<file path="config.mk">
export PLATFORM = asap7
export DESIGN_NAME = ps2_host_tx
export DESIGN_NICKNAME = d
export VERILOG_FILES = /design/src/rtl/ps2_host_tx.sv
export SDC_FILE = /design/constraint.sdc
export NUM_CORES = 1
export LEC_CHECK = 0
export BUFFER_PORTS_ARGS = -buffer_cell BUFx4_ASAP7_75t_R
export CAP_MARGIN = 20
export CORE_ASPECT_RATIO = 0.75
export CORE_MARGIN = 1.2
export CORE_UTILIZATION = 55
export CORNER = WC
export CTS_CLUSTER_DIAMETER = 30
export DETAILED_ROUTE_END_ITERATION = 6
export PLACE_DENSITY_LB_ADDON = 0.2
export SYNTH_ARGS = -nofsm -noshare
export SYNTH_HDL_FRONTEND = slang
export SYNTH_SLANG_ARGS = --single-unit
</file>
<file path="constraint.sdc">
# times in ps, capacitances in fF
create_clock -name clk_i -period 880 [get_ports clk_i]
set_input_delay 88 -clock clk_i [delete_from_list [all_inputs] [get_ports clk_i]]
set_output_delay 88 -clock clk_i [all_outputs]
set_load 10 [all_outputs]
</file>
<file path="src/rtl/ps2_host_tx.sv">
// Host-to-device PS/2 transmitter: inhibits the bus, issues a request-to-send,
// then shifts one odd-parity byte out on device clock falls and checks the ACK.
module ps2_host_tx #(
    parameter int unsigned CLK_HZ         = 12000000,
    parameter int unsigned INHIBIT_CYCLES = 1200,
    parameter int unsigned TIMEOUT_CYCLES = 180000,
    parameter int unsigned FILTER_LEN     = 4
) (
    input  logic       clk_i,
    input  logic       rst_ni,
    input  logic [7:0] tx_data_i,
    input  logic       tx_start_i,
    output logic       busy_o,
    output logic       done_o,
    output logic       error_o,
    input  logic       ps2clk_i,
    input  logic       ps2data_i,
    output logic       ps2clk_oe_o,
    output logic       ps2data_oe_o
);

    localparam int unsigned CntMaxVal =
        (INHIBIT_CYCLES > TIMEOUT_CYCLES) ? INHIBIT_CYCLES : TIMEOUT_CYCLES;
    localparam int unsigned CntW = $clog2(CntMaxVal + 1);

    // Bit-edge reaction (sync + filter + edge detect) must fit well inside the
    // 30 us low half-period of the device clock.
    if ((FILTER_LEN + 3) * 1000000 >= 30 * CLK_HZ) begin : g_latency_check
        $error("ps2_host_tx: edge latency too long for CLK_HZ");
    end

    typedef enum logic [2:0] {
        StIdle,
        StInhibit,
        StReq,
        StSend,
        StWaitIdle,
        StDone,
        StError
    } state_e;

    state_e              state_q, state_d;
    logic [CntW-1:0]     cnt_q, cnt_d;
    logic [9:0]          frame_q, frame_d;
    logic [3:0]          edge_q, edge_d;
    logic                data_oe_q, data_oe_d;

    logic [1:0]            clk_sync_q, data_sync_q;
    logic [FILTER_LEN-1:0] clk_hist_q, data_hist_q;
    logic                  clk_filt_q, data_filt_q, clk_filt_prev_q;
    logic                  clk_fall;
    logic                  timeout;

    // Idle bus level is high, so the conditioning chain resets to all ones.
    always_ff @(posedge clk_i or negedge rst_ni) begin
        if (!rst_ni) begin
            clk_sync_q      <= '1;
            data_sync_q     <= '1;
            clk_hist_q      <= '1;
            data_hist_q     <= '1;
            clk_filt_q      <= 1'b1;
            data_filt_q     <= 1'b1;
            clk_filt_prev_q <= 1'b1;
        end else begin
            clk_sync_q      <= {clk_sync_q[0], ps2clk_i};
            data_sync_q     <= {data_sync_q[0], ps2data_i};
            clk_hist_q      <= FILTER_LEN'({clk_hist_q, clk_sync_q[1]});
            data_hist_q     <= FILTER_LEN'({data_hist_q, data_sync_q[1]});
            clk_filt_prev_q <= clk_filt_q;
            if (&clk_hist_q) begin
                clk_filt_q <= 1'b1;
            end else if (~|clk_hist_q) begin
                clk_filt_q <= 1'b0;
            end
            if (&data_hist_q) begin
                data_filt_q <= 1'b1;
            end else if (~|data_hist_q) begin
                data_filt_q <= 1'b0;
            end
        end
    end

    assign clk_fall = clk_filt_prev_q & ~clk_filt_q;
    assign timeout  = (cnt_q == CntW'(TIMEOUT_CYCLES - 1));

    always_ff @(posedge clk_i or negedge rst_ni) begin
        if (!rst_ni) begin
            state_q   <= StIdle;
            cnt_q     <= '0;
            frame_q   <= '0;
            edge_q    <= '0;
            data_oe_q <= 1'b0;
        end else begin
            state_q   <= state_d;
            cnt_q     <= cnt_d;
            frame_q   <= frame_d;
            edge_q    <= edge_d;
            data_oe_q <= data_oe_d;
        end
    end

    always_comb begin
        state_d   = state_q;
        cnt_d     = (&cnt_q) ? cnt_q : cnt_q + CntW'(1);
        frame_d   = frame_q;
        edge_d    = edge_q;
        data_oe_d = data_oe_q;
        unique case (state_q)
            StIdle: begin
                cnt_d     = '0;
                data_oe_d = 1'b0;
                if (tx_start_i) begin
                    frame_d = {1'b1, ~^tx_data_i, tx_data_i};
                    state_d = StInhibit;
                end
            end
            StInhibit: begin
                if (cnt_q == CntW'(INHIBIT_CYCLES - 1)) begin
                    state_d   = StReq;
                    cnt_d     = '0;
                    edge_d    = '0;
                    data_oe_d = 1'b1;
                end
            end
            StReq: begin
                if (clk_fall) begin
                    state_d   = StSend;
                    cnt_d     = '0;
                    edge_d    = 4'd1;
                    data_oe_d = ~frame_q[0];
                end else if (timeout) begin
                    state_d = StError;
                end
            end
            StSend: begin
                if (clk_fall) begin
                    cnt_d = '0;
                    if (edge_q == 4'd10) begin
                        // 11th fall: device must be holding data low as ACK.
                        data_oe_d = 1'b0;
                        state_d   = data_filt_q ? StError : StWaitIdle;
                    end else begin
                        edge_d    = edge_q + 4'd1;
                        data_oe_d = ~frame_q[edge_q];
                    end
                end else if (timeout) begin
                    state_d = StError;
                end
            end
            StWaitIdle: begin
                data_oe_d = 1'b0;
                if (clk_filt_q && data_filt_q) begin
                    state_d = StDone;
                end else if (timeout) begin
                    state_d = StError;
                end
            end
            StDone, StError: begin
                data_oe_d = 1'b0;
                state_d   = StIdle;
            end
            default: begin
                state_d = StIdle;
            end
        endcase
    end

    // Start bit goes low in the final inhibit cycle so data leads clock release.
    always_comb begin
        ps2clk_oe_o  = (state_q == StInhibit);
        ps2data_oe_o = ((state_q == StInhibit) && (cnt_q == CntW'(INHIBIT_CYCLES - 1))) ||
                       (((state_q == StReq) || (state_q == StSend)) && data_oe_q);
        busy_o       = (state_q != StIdle);
        done_o       = (state_q == StDone);
        error_o      = (state_q == StError);
    end

endmodule
</file>
==> results of run 1 <==
==> cell usage after synthesis (all sizes together) (2+ instances only) <==
cell	number	area share, %
XNOR2	9	3.4
NAND3	2	0.76
DFFASRHQN	51	46
AO21	22	4.6
OR5	5	1.4
AND5	3	0.83
BUF	20	4.5
AOI221	2	0.97
NOR2	21	4.4
INV	28	2.9
AO32	3	0.83
NAND2	14	2.9
OR3	13	2.7
AO221	2	0.69
OA21	9	2.2
OR4	8	2.0
AND3	21	4.4
AND4	4	0.97
OAI21	9	2.5
XOR2	2	0.76
AND2	15	3.3
OR2	5	1.1
OA211	6	1.7
NOR3	2	0.76
==> sequential cells by signal, summed over array words and instances (netlist names) <==
name / count
cnt_q: 18
frame_q: 10
clk_hist_q: 4
data_hist_q: 4
edge_q: 4
state_q: 3
clk_sync_q: 2
data_sync_q: 2
clk_filt_prev_q: 1
clk_filt_q: 1
data_filt_q: 1
data_oe_q: 1
==> through the flow <==
| stage | util (%) | cells |
|---|---|---|
| 3_3_place_gp | 62.4 | 386 |
| 3_5_place_dp | 62.4 | 386 |
| 5_1_grt | 63.2 | 394 |
| 4_1_cts | 63.0 | 392 |
| 6_report | 63.2 | 394 |
| 2_1_floorplan | - | 335 |
==> cell families after synthesis <==
kind of cell | Yosys count | synth area share [%]
buffers and inverters | 48 | 7.38
XOR/XNOR | 11 | 4.19
AO/OA/AOI/OAI | 61 | 16.8
flip-flops | 51 | 45.9
AND/OR/NAND/NOR | 113 | 25.5
other | 1 | 0.104
==> worst max-delay path by stage <==
stage,from,endpoint,slack (ps)
3_3_place_gp,state_q[2],cnt_q[16],323
2_1_floorplan,state_q[2],ps2data_oe_o,377
4_1_cts,state_q[2],ps2data_oe_o,268
3_5_place_dp,state_q[2],cnt_q[16],318
6_report,state_q[2],ps2data_oe_o,263
5_1_grt,state_q[2],ps2data_oe_o,244
==> power groups by stage <==
| stage | clock network [mW] | logic [mW] | registers [mW] |
|---|---|---|---|
| floorplan | 0 | 0.0902 | 0.0711 |
| global placement | 0 | 0.0909 | 0.0783 |
| detailed placement | 0 | 0.0914 | 0.0785 |
| CTS | 0.0208 | 0.0916 | 0.0772 |
| global route | 0.0226 | 0.0966 | 0.0786 |
| finish | 0.0203 | 0.0919 | 0.0774 |
==> worst max-delay path, cell delays in order, from the launching register on <==
cell	delay, ps
DFFASRHQNx1	162
INVx1	83
OR3x1	74
INVx1	27
AO32x1	44
BUFx4	55
==> area by class of cell <==
| class | count | area (um2) | area share (%) |
|---|---|---|---|
| clock buffers | 6 | 0.437 | 0.945 |
| inverters | 28 | 1.22 | 2.65 |
| multi-input cells | 185 | 19.6 | 42.3 |
| flip-flops and latches | 51 | 19.3 | 41.8 |
| well taps | 54 | 1.57 | 3.40 |
| tie cells | 51 | 2.23 | 4.82 |
| repair buffers | 19 | 1.88 | 4.06 |
==> layer usage <==
| metal | wire length [um] | share of wire, % | vias up |
|---|---|---|---|
| M3 | 296 | 44 | 148 |
| M7 | 0 | 0 | - |
| M6 | 0 | 0 | 0 |
| M1 | - | - | 1040 |
| M5 | 11 | 1.6 | 0 |
| M4 | 70 | 10 | 14 |
| M2 | 292 | 44 | 1544 |
==> what timing repair did <==
item,4_1_cts,5_1_grt
endpoints found under the hold margin,0,2
resized for setup,0,0
hold buffers,0,2
==> summary.md, run 1 <==
| Metric | Value |
|---|---|
| Status | completed |
| Tmin final | 617 ps |
| Tightest Pin Transition | 206 ps |
| Fin. max-slew vios | 0 |
| Remaining DRCs | 0 |
| RR Startpoint | state_q[2] |
| Post-synthesis register bit count | 51 |
| Pwr Total | 0.190 mW |
| Vias in the first global route | 2357 |
| RSZ-0062 raised after global routing | no |
| GR Util All Layers | 6.69% |
| Fillers | 398 |
| Synth Instances | 285 |
| Reg clk slew, reported paths | 66 ps |
| DRT Pass-1 Iters | 4 |
| Synthesized area | 42.1 um2 |
| Relative slew slack | 35.6% |
| Post-Route WL | 671 um |
| Register area share after synthesis | 45.9% |
| GR Util M4 | 1.83% |
| Net Switching | 0.0773 mW |
| Share of layout cells above drive strength 1 | 23.5% |
| Core area | 73.2 um2 |
| Area Overhead vs Synth | 9.98% |
| Worst Hold Class | input port to register |
| Final WS setup | 263 ps |
| Skew final | 11.0 ps |
| DR WL/cell | 1.70 um |
| # Max-Cap Violations | 0 |
| Critical Path AT | 529 ps |
| Async SR Flop Fraction | 100% |
| Prevailing post-synth register cell | DFFASRHQNx1 |
| Most frequent cells in the layout | 51 x DFFASRHQNx1, 51 x TIEHIx1, 28 x INVx1 |
| R2r setup slk | 305 ps |
| CP Capture Type | output pin |
| M2 Use GR | 17.9% |
| Final worst-path cycle share | 70.2% |
| Final instance area | 46.3 um2 |
| Leakage | 418 nW |
| Hold Path Cell Cnt | 2 |
| Path depth of the worst reg2reg path | 5 |
| Initial drt markers | 64 |
| Critical Path Start Type | register |
| Die Ht | 9.97 um |
| Vias | 2746 |
| Largest net degree at the start of global routing | 52 |
| Syn Area/Cell | 0.148 um2 |
| Diodes inserted | 0 |
| Total die area | 125 um2 |
| Number of CTS-inserted buffers | 5 |
| Combinational power share | 48.5% |
| Final setup violation count | 0 |
| Fmax | 1.62 GHz |
| Row count | 27 |
| Global routing's busiest layer | M2 |
| First-pass GRT wire length | 1100 um |
| CTS tree | built |
| Port bufs | 17 |
| Power per standard cell area | 4100 nW/um2 |
| Hold worst-path end | data_sync_q[0] |
| Cell Int Power | 0.112 mW |
| Clock Latency Late Sink | 83 ps |
| Clock buffer depth | 2 |
| Synthesis Warnings | 1 |
| Sequential share of power | 40.8% |
| Clock power frac | 10.7% |
| Placed Area | 45.7 um2 |
| Sw Share | 40.8% |
| Layout Nets | 354 |
| CTS Root Cell | BUFx2 |
| Pre-CTS WS | 318 ps |
| Initial Utilization | 57.5% |
| Synth unique cells | 43 |
| # Post-CTS Setup Buffers | 0 |
| Die W | 12.5 um |
| GP Congestion | 0.601 |
| Post-DP HPWL | 493 um |
| Global route overflow | 0 |
| Reg-to-reg critical path endpoint | cnt_q[16] |
| Final hold violations | 0 |
| Required @ worst endpoint | 792 ps |
| Sum Neg Setup Slack | 0 ps |
| TritonCTS Sinks | 51 |
| WHS | 29.7 ps |
| IO Count | 18 |
| Worst setup path class | register to output pin |
| Avg Vias per Cell | 6.97 |
| Hold Crit Start | ps2data_i |
| M3 GRT Util | 11.9% |
| H-tree Lvls | 2 |
| DRT antenna net count | 0 |
| Maximum VDD drop | 1.90 mV |
| CP max FO | 14 |
No activity file was read; power rests on OpenSTA's default activity.
==> run 2, diff against run 1 <==
- ABC_AREA: unset -> 1
- clock period: 880 -> 645 ps (I/O delays scaled with it)
==> summary.md, run 2 <==
| Metric | Value |
|---|---|
| Largest register FFs | 18 |
| # Max-Cap Violations | 0 |
| Clock buffer depth | 2 |
| First-pass GRT wire length | 1300 um |
| RSZ-0062 raised after global routing | no |
| Number of CTS-inserted buffers | 5 |
| Reg clk slew, reported paths | 85 ps |
| DR WL/cell | 1.62 um |
| Post-synthesis register bit count | 51 |
| Most frequent cells in the layout | 51 x DFFASRHQNx1, 51 x TIEHIx1, 48 x NOR2x1 |
| Share of layout cells above drive strength 1 | 19.7% |
| Post-Route WL | 766 um |
| Total die area | 133 um2 |
| Die W | 12.9 um |
| Async SR Flop Fraction | 100% |
| Final Non-Filler Cells | 472 |
| Status | completed |
| Power per standard cell area | 5870 nW/um2 |
| Clock Latency Late Sink | 92 ps |
| Maximum VDD drop | 3.69 mV |
| DRT antenna net count | 0 |
| Skew final | 11.6 ps |
| Sequential share of power | 31.2% |
| Leakage | 473 nW |
| CP max FO | 10 |
| CTS tree | built |
| GR Util All Layers | 7.26% |
| Tmin final | 548 ps |
| Path depth of the worst reg2reg path | 4 |
| Initial Utilization | 57.9% |
| Required @ worst endpoint | 581 ps |
| Final setup violation count | 0 |
| Net Switching | 0.151 mW |
| Syn Area/Cell | 0.137 um2 |
| Worst setup path class | register to output pin |
| Register area share after synthesis | 42.1% |
| Synth unique cells | 31 |
| Relative slew slack | 18.8% |
| Synth cell count leaders | 51 x DFFASRHQNx1, 48 x NOR2x1, 47 x INVx1 |
| Fmax | 1.82 GHz |
| Worst Hold Class | input port to register |
| CP Capture Type | output pin |
| Critical Path AT | 484 ps |
| Fin. max-slew vios | 0 |
| Global route overflow | 0 |
| Row count | 28 |
| DP Cell Count | 451 |
| Remaining DRCs | 0 |
| DRT Pass-1 Iters | 4 |
| Sum Neg Setup Slack | 0 ps |
| Final worst-path cycle share | 85.0% |
| Diodes inserted | 0 |
| Vias in the first global route | 2692 |
| Area share of the largest cell type after synthesis | 42.1% |
| Tightest Pin Transition | 260 ps |
| Layout Nets | 428 |
| Post-DP HPWL | 576 um |
| R2r setup slk | 141 ps |
| Synth Instances | 335 |
| # Post-CTS Setup Buffers | 0 |
| Count leader, synth | DFFASRHQNx1 |
| Prevailing post-synth register cell | DFFASRHQNx1 |
| Synth area leaders | DFFASRHQNx1 42%, NOR2x1 9.2%, NAND2x1 8.2% |
| Vias | 3087 |
| Biggest regs | cnt_q x18, frame_q x10 |
| Clock power frac | 12.2% |
| Port bufs | 17 |
| Synthesis Warnings | 1 |
| CTS Root Cell | BUFx2 |
| Initial drt markers | 116 |
| H-tree Lvls | 2 |
| Biggest register | cnt_q |
| Largest net degree at the start of global routing | 52 |
| Synthesized area | 45.9 um2 |
| Cts repair resizes | 0 |
| Hold Path Cell Cnt | 3 |
| Combinational power share | 56.6% |
| GP Congestion | 0.601 |
| Core area | 79.2 um2 |
| Critical Path Start Type | register |
| Largest area contributor in the synthesized netlist | DFFASRHQNx1 |
| Sw Share | 49.2% |
| Cell Int Power | 0.156 mW |
| IO Count | 18 |
| Area Overhead vs Synth | 14.2% |
| Final hold violations | 0 |
| Avg Vias per Cell | 6.54 |
| Die Ht | 10.3 um |
| TritonCTS Sinks | 51 |
==> run 2: final cells by class <==
| class | instances | area, um2 |
|---|---|---|
| sequential | 51 | 19.3 |
| clock buffer | 5 | 0.365 |
| inverter | 51 | 2.35 |
| tap | 56 | 1.63 |
| fill | 437 | 26.8 |
| timing repair buffer | 31 | 2.76 |
| clock inverter | 3 | 0.583 |
| tie | 51 | 2.23 |
| multi-input combinational | 224 | 23.1 |
==> run 2: power by group through the flow <==
stage	Combinational [mW]	Sequential (mW)	Clock, mW
2_1_floorplan	0.165	0.0920	0
5_1_grt	0.183	0.0975	0.0404
4_1_cts	0.173	0.0961	0.0383
3_3_place_gp	0.172	0.0978	0
6_report	0.174	0.0960	0.0375
3_5_place_dp	0.172	0.0979	0
==> run 2: final timing paths <==
| path | from | to |
|---|---|---|
| max | state_q[2] | ps2data_oe_o |
| min | ps2data_i | data_sync_q[0] |
| max reg2reg | state_q[2] | cnt_q[6] |
| min reg2reg | clk_sync_q[1] | clk_hist_q[0] |
| max in group asynchronous | rst_ni | clk_filt_prev_q |
| min in group asynchronous | rst_ni | frame_q[5] |
==> run 2: worst max-delay path, stage by stage, from the launching register on <==
cell         delay, ps
DFFASRHQNx1        161
INVx1               68
NOR2x1              48
AO32x1              58
BUFx4               56
==> run 2: logic make-up after synthesis <==
kind of cell | after synthesis | share of synthesized area [%]
and+or+nand+nor | 140 | 29.2
AOI/OAI and AO/OA | 77 | 18.8
buffers and inverters | 59 | 7.31
other | 1 | 0.0954
DFF | 51 | 42.1
xor gates and xnor gates | 7 | 2.45
==> run 2: stage by stage <==
stage | hold slack [ps] | area, um2 | power, mW | worst slack, ps | util [%]
floorplan | 21.7 | 48.1 | 0.257 | 204 | -
global placement | 68.6 | 50.5 | 0.269 | 170 | 63.8
detailed placement | 69.8 | 50.5 | 0.270 | 162 | 63.8
CTS | 0.583 | 51.9 | 0.307 | 95.1 | 65.5
global route | 11.6 | 52.4 | 0.321 | 69.7 | 66.1
finish | 19.8 | 52.4 | 0.307 | 96.6 | 66.1
==> run 2: metal layers <==
layer	wire length, um	vias up	global-route usage (%)
M5	13	0	1.36
M4	65	15	1.71
M6	0	0	0
M7	0	-	0
M3	336	169	12.2
M1	-	1175	-
M2	350	1728	20.5
==> run 2: what timing repair did <==
| item | 4_1_cts | 5_1_grt |
|---|---|---|
| endpoints found under the setup margin | 0 | 0 |
| hold buffers | 6 | 7 |
| endpoints found under the hold margin | 4 | 7 |
==> run 3, diff against run 2 <==
- REMOVE_ABC_BUFFERS: unset -> 1
==> summary.md, run 3 (synthesis results as in run 2) <==
| Metric | Value |
|---|---|
| Die W | 12.9 um |
| Fmax | 1.84 GHz |
| Critical Path AT | 479 ps |
| Worst setup path class | register to output pin |
| Sw Share | 48.4% |
| Skew final | 11.0 ps |
| Final worst-path cycle share | 84.2% |
| Vias | 2997 |
| CTS tree | built |
| Clock Latency Late Sink | 92 ps |
| Worst Hold Class | input port to async pin |
| Final instance area | 52.4 um2 |
| DRT antenna net count | 0 |
| DR WL/cell | 1.63 um |
| Tmin final | 543 ps |
| Fin. max-slew vios | 0 |
| IO Count | 18 |
| Leakage | 474 nW |
| Tightest Pin Transition | 265 ps |
| Pwr Total | 0.309 mW |
| Port bufs | 17 |
| Pre-CTS WS | 164 ps |
| Clock power frac | 12.7% |
| Fillers | 425 |
| Area Overhead vs Synth | 14.1% |
| GR Util All Layers | 7.35% |
| Final Non-Filler Cells | 471 |
| CP Capture Type | output pin |
| Die Ht | 10.3 um |
| Largest net degree at the start of global routing | 52 |
| Biggest register | cnt_q |
| Sum Neg Setup Slack | 0 ps |
| Share of layout cells above drive strength 1 | 19.5% |
| WL M2 | 339 um |
| Reg clk slew, reported paths | 79 ps |
| RSZ-0062 raised after global routing | no |
| Biggest regs | cnt_q x18, frame_q x10 |
| Number of CTS-inserted buffers | 5 |
| Post-DP HPWL | 580 um |
| RR Startpoint | state_q[2] |
| Combinational power share | 55.5% |
| Status | completed |
| Cell Int Power | 0.159 mW |
| Relative slew slack | 17.3% |
| Required @ worst endpoint | 581 ps |
| # Max-Cap Violations | 0 |
| M3 WL | 334 um |
| Sequential share of power | 31.8% |
| CP max stage cell | DFFASRHQNx1 |
| TritonCTS Sinks | 51 |
| DP Cell Count | 450 |
| Critical Path Start Type | register |
| Row count | 28 |
| Diodes inserted | 0 |
| Final hold violations | 0 |
| H-tree Lvls | 2 |
| Core area | 79.2 um2 |
| Final WS setup | 102 ps |
| Remaining DRCs | 0 |
| Power per standard cell area | 5890 nW/um2 |
| Slowest stage delay, CP | 160 ps |
| Maximum VDD drop | 3.38 mV |
| CP cell instances | INVx1, NOR2x1, AO32x1, BUFx4 |
| Vias in the first global route | 2679 |
| Layout Nets | 427 |
| CP max FO | 10 |
| Net Switching | 0.149 mW |
| Initial Utilization | 57.9% |
| Initial drt markers | 67 |
| Critical Path Source | state_q[2] |
| Avg Vias per Cell | 6.36 |
| First-pass GRT wire length | 1280 um |
| Largest register FFs | 18 |
| Clock buffer depth | 2 |
| # Post-CTS Setup Buffers | 0 |
| Total die area | 133 um2 |
| Global route overflow | 0 |
| CTS Root Cell | BUFx2 |
| WL M4 | 77 um |
| Most frequent cells in the layout | 51 x DFFASRHQNx1, 51 x TIEHIx1, 48 x NOR2x1 |
| GP Congestion | 0.581 |
| DRT Pass-1 Iters | 4 |
| Placed Area | 50.4 um2 |
| Path depth of the worst reg2reg path | 4 |
| Post-Route WL | 770 um |
| Final setup violation count | 0 |
-- run 3: changes by cell type in the layout (fill, tap and decap cells not counted) --
cell    before  now
BUFx2       19   18
INVx6        1    0
BUFx10       0    1
INVx8        1    0
INVx5        1    2
-- run 3: worst max-delay path, delay by kind of cell, from the launching register on --
kind	cells	cell delay (ps)
AND/OR/NAND/NOR	1	46
AO/OA/AOI/OAI	1	57
flip-flops	1	160
buffers and inverters	2	122
-- run 3: power by group through the flow --
stage | registers [mW] | clock network [mW] | logic, mW
2_1_floorplan | 0.0973 | 0 | 0.147
3_5_place_dp | 0.0999 | 0 | 0.170
3_3_place_gp | 0.0997 | 0 | 0.169
4_1_cts | 0.0981 | 0.0395 | 0.171
5_1_grt | 0.0994 | 0.0419 | 0.181
6_report | 0.0981 | 0.0391 | 0.171
-- run 3: timing repair --
item | 4_1_cts | 5_1_grt
hold endpoints to repair | 6 | 8
hold buffers | 5 | 8
gates resized for setup | 0 | 0
-- run 3: path summary, 6_finish.rpt --
check	end	slack [ps]
setup / recovery	ps2data_oe_o	102
hold / removal	cnt_q[15]	15
setup reg to reg	cnt_q[2]	148
hold reg to reg	data_hist_q[0]	56
max in group asynchronous	clk_filt_prev_q	509
min in group clk_i	data_sync_q[0]	22
-- run 3: metrics by stage --
| step | util [%] | hold slack, ps |
|---|---|---|
| after floorplan | - | 21.7 |
| after global placement | 63.7 | 68.0 |
| after detailed placement | 63.7 | 68.4 |
| after CTS | 65.4 | 1.75 |
| after global routing | 66.1 | 13.5 |
| final | 66.1 | 14.7 |
-- run 3: final cells by class --
type	instances	area, um2	area share [%]
tap	56	1.63	3.12
clock buffer	6	0.569	1.09
timing repair buffer	30	2.68	5.12
clock inverter	2	0.423	0.808
tie	51	2.23	4.26
multi-input combinational	224	23.1	44.2
inverter	51	2.35	4.48
sequential	51	19.3	36.9
-- run 3: layer usage --
| metal | vias up | GRT usage [%] | part of all wire [%] |
|---|---|---|---|
| M6 | 0 | 0 | 0 |
| M1 | 1173 | - | - |
| M7 | - | 0 | 0 |
| M5 | 0 | 1.90 | 2.3 |
| M3 | 165 | 12.1 | 43 |
| M2 | 1641 | 19.9 | 44 |
| M4 | 18 | 2.43 | 10 |
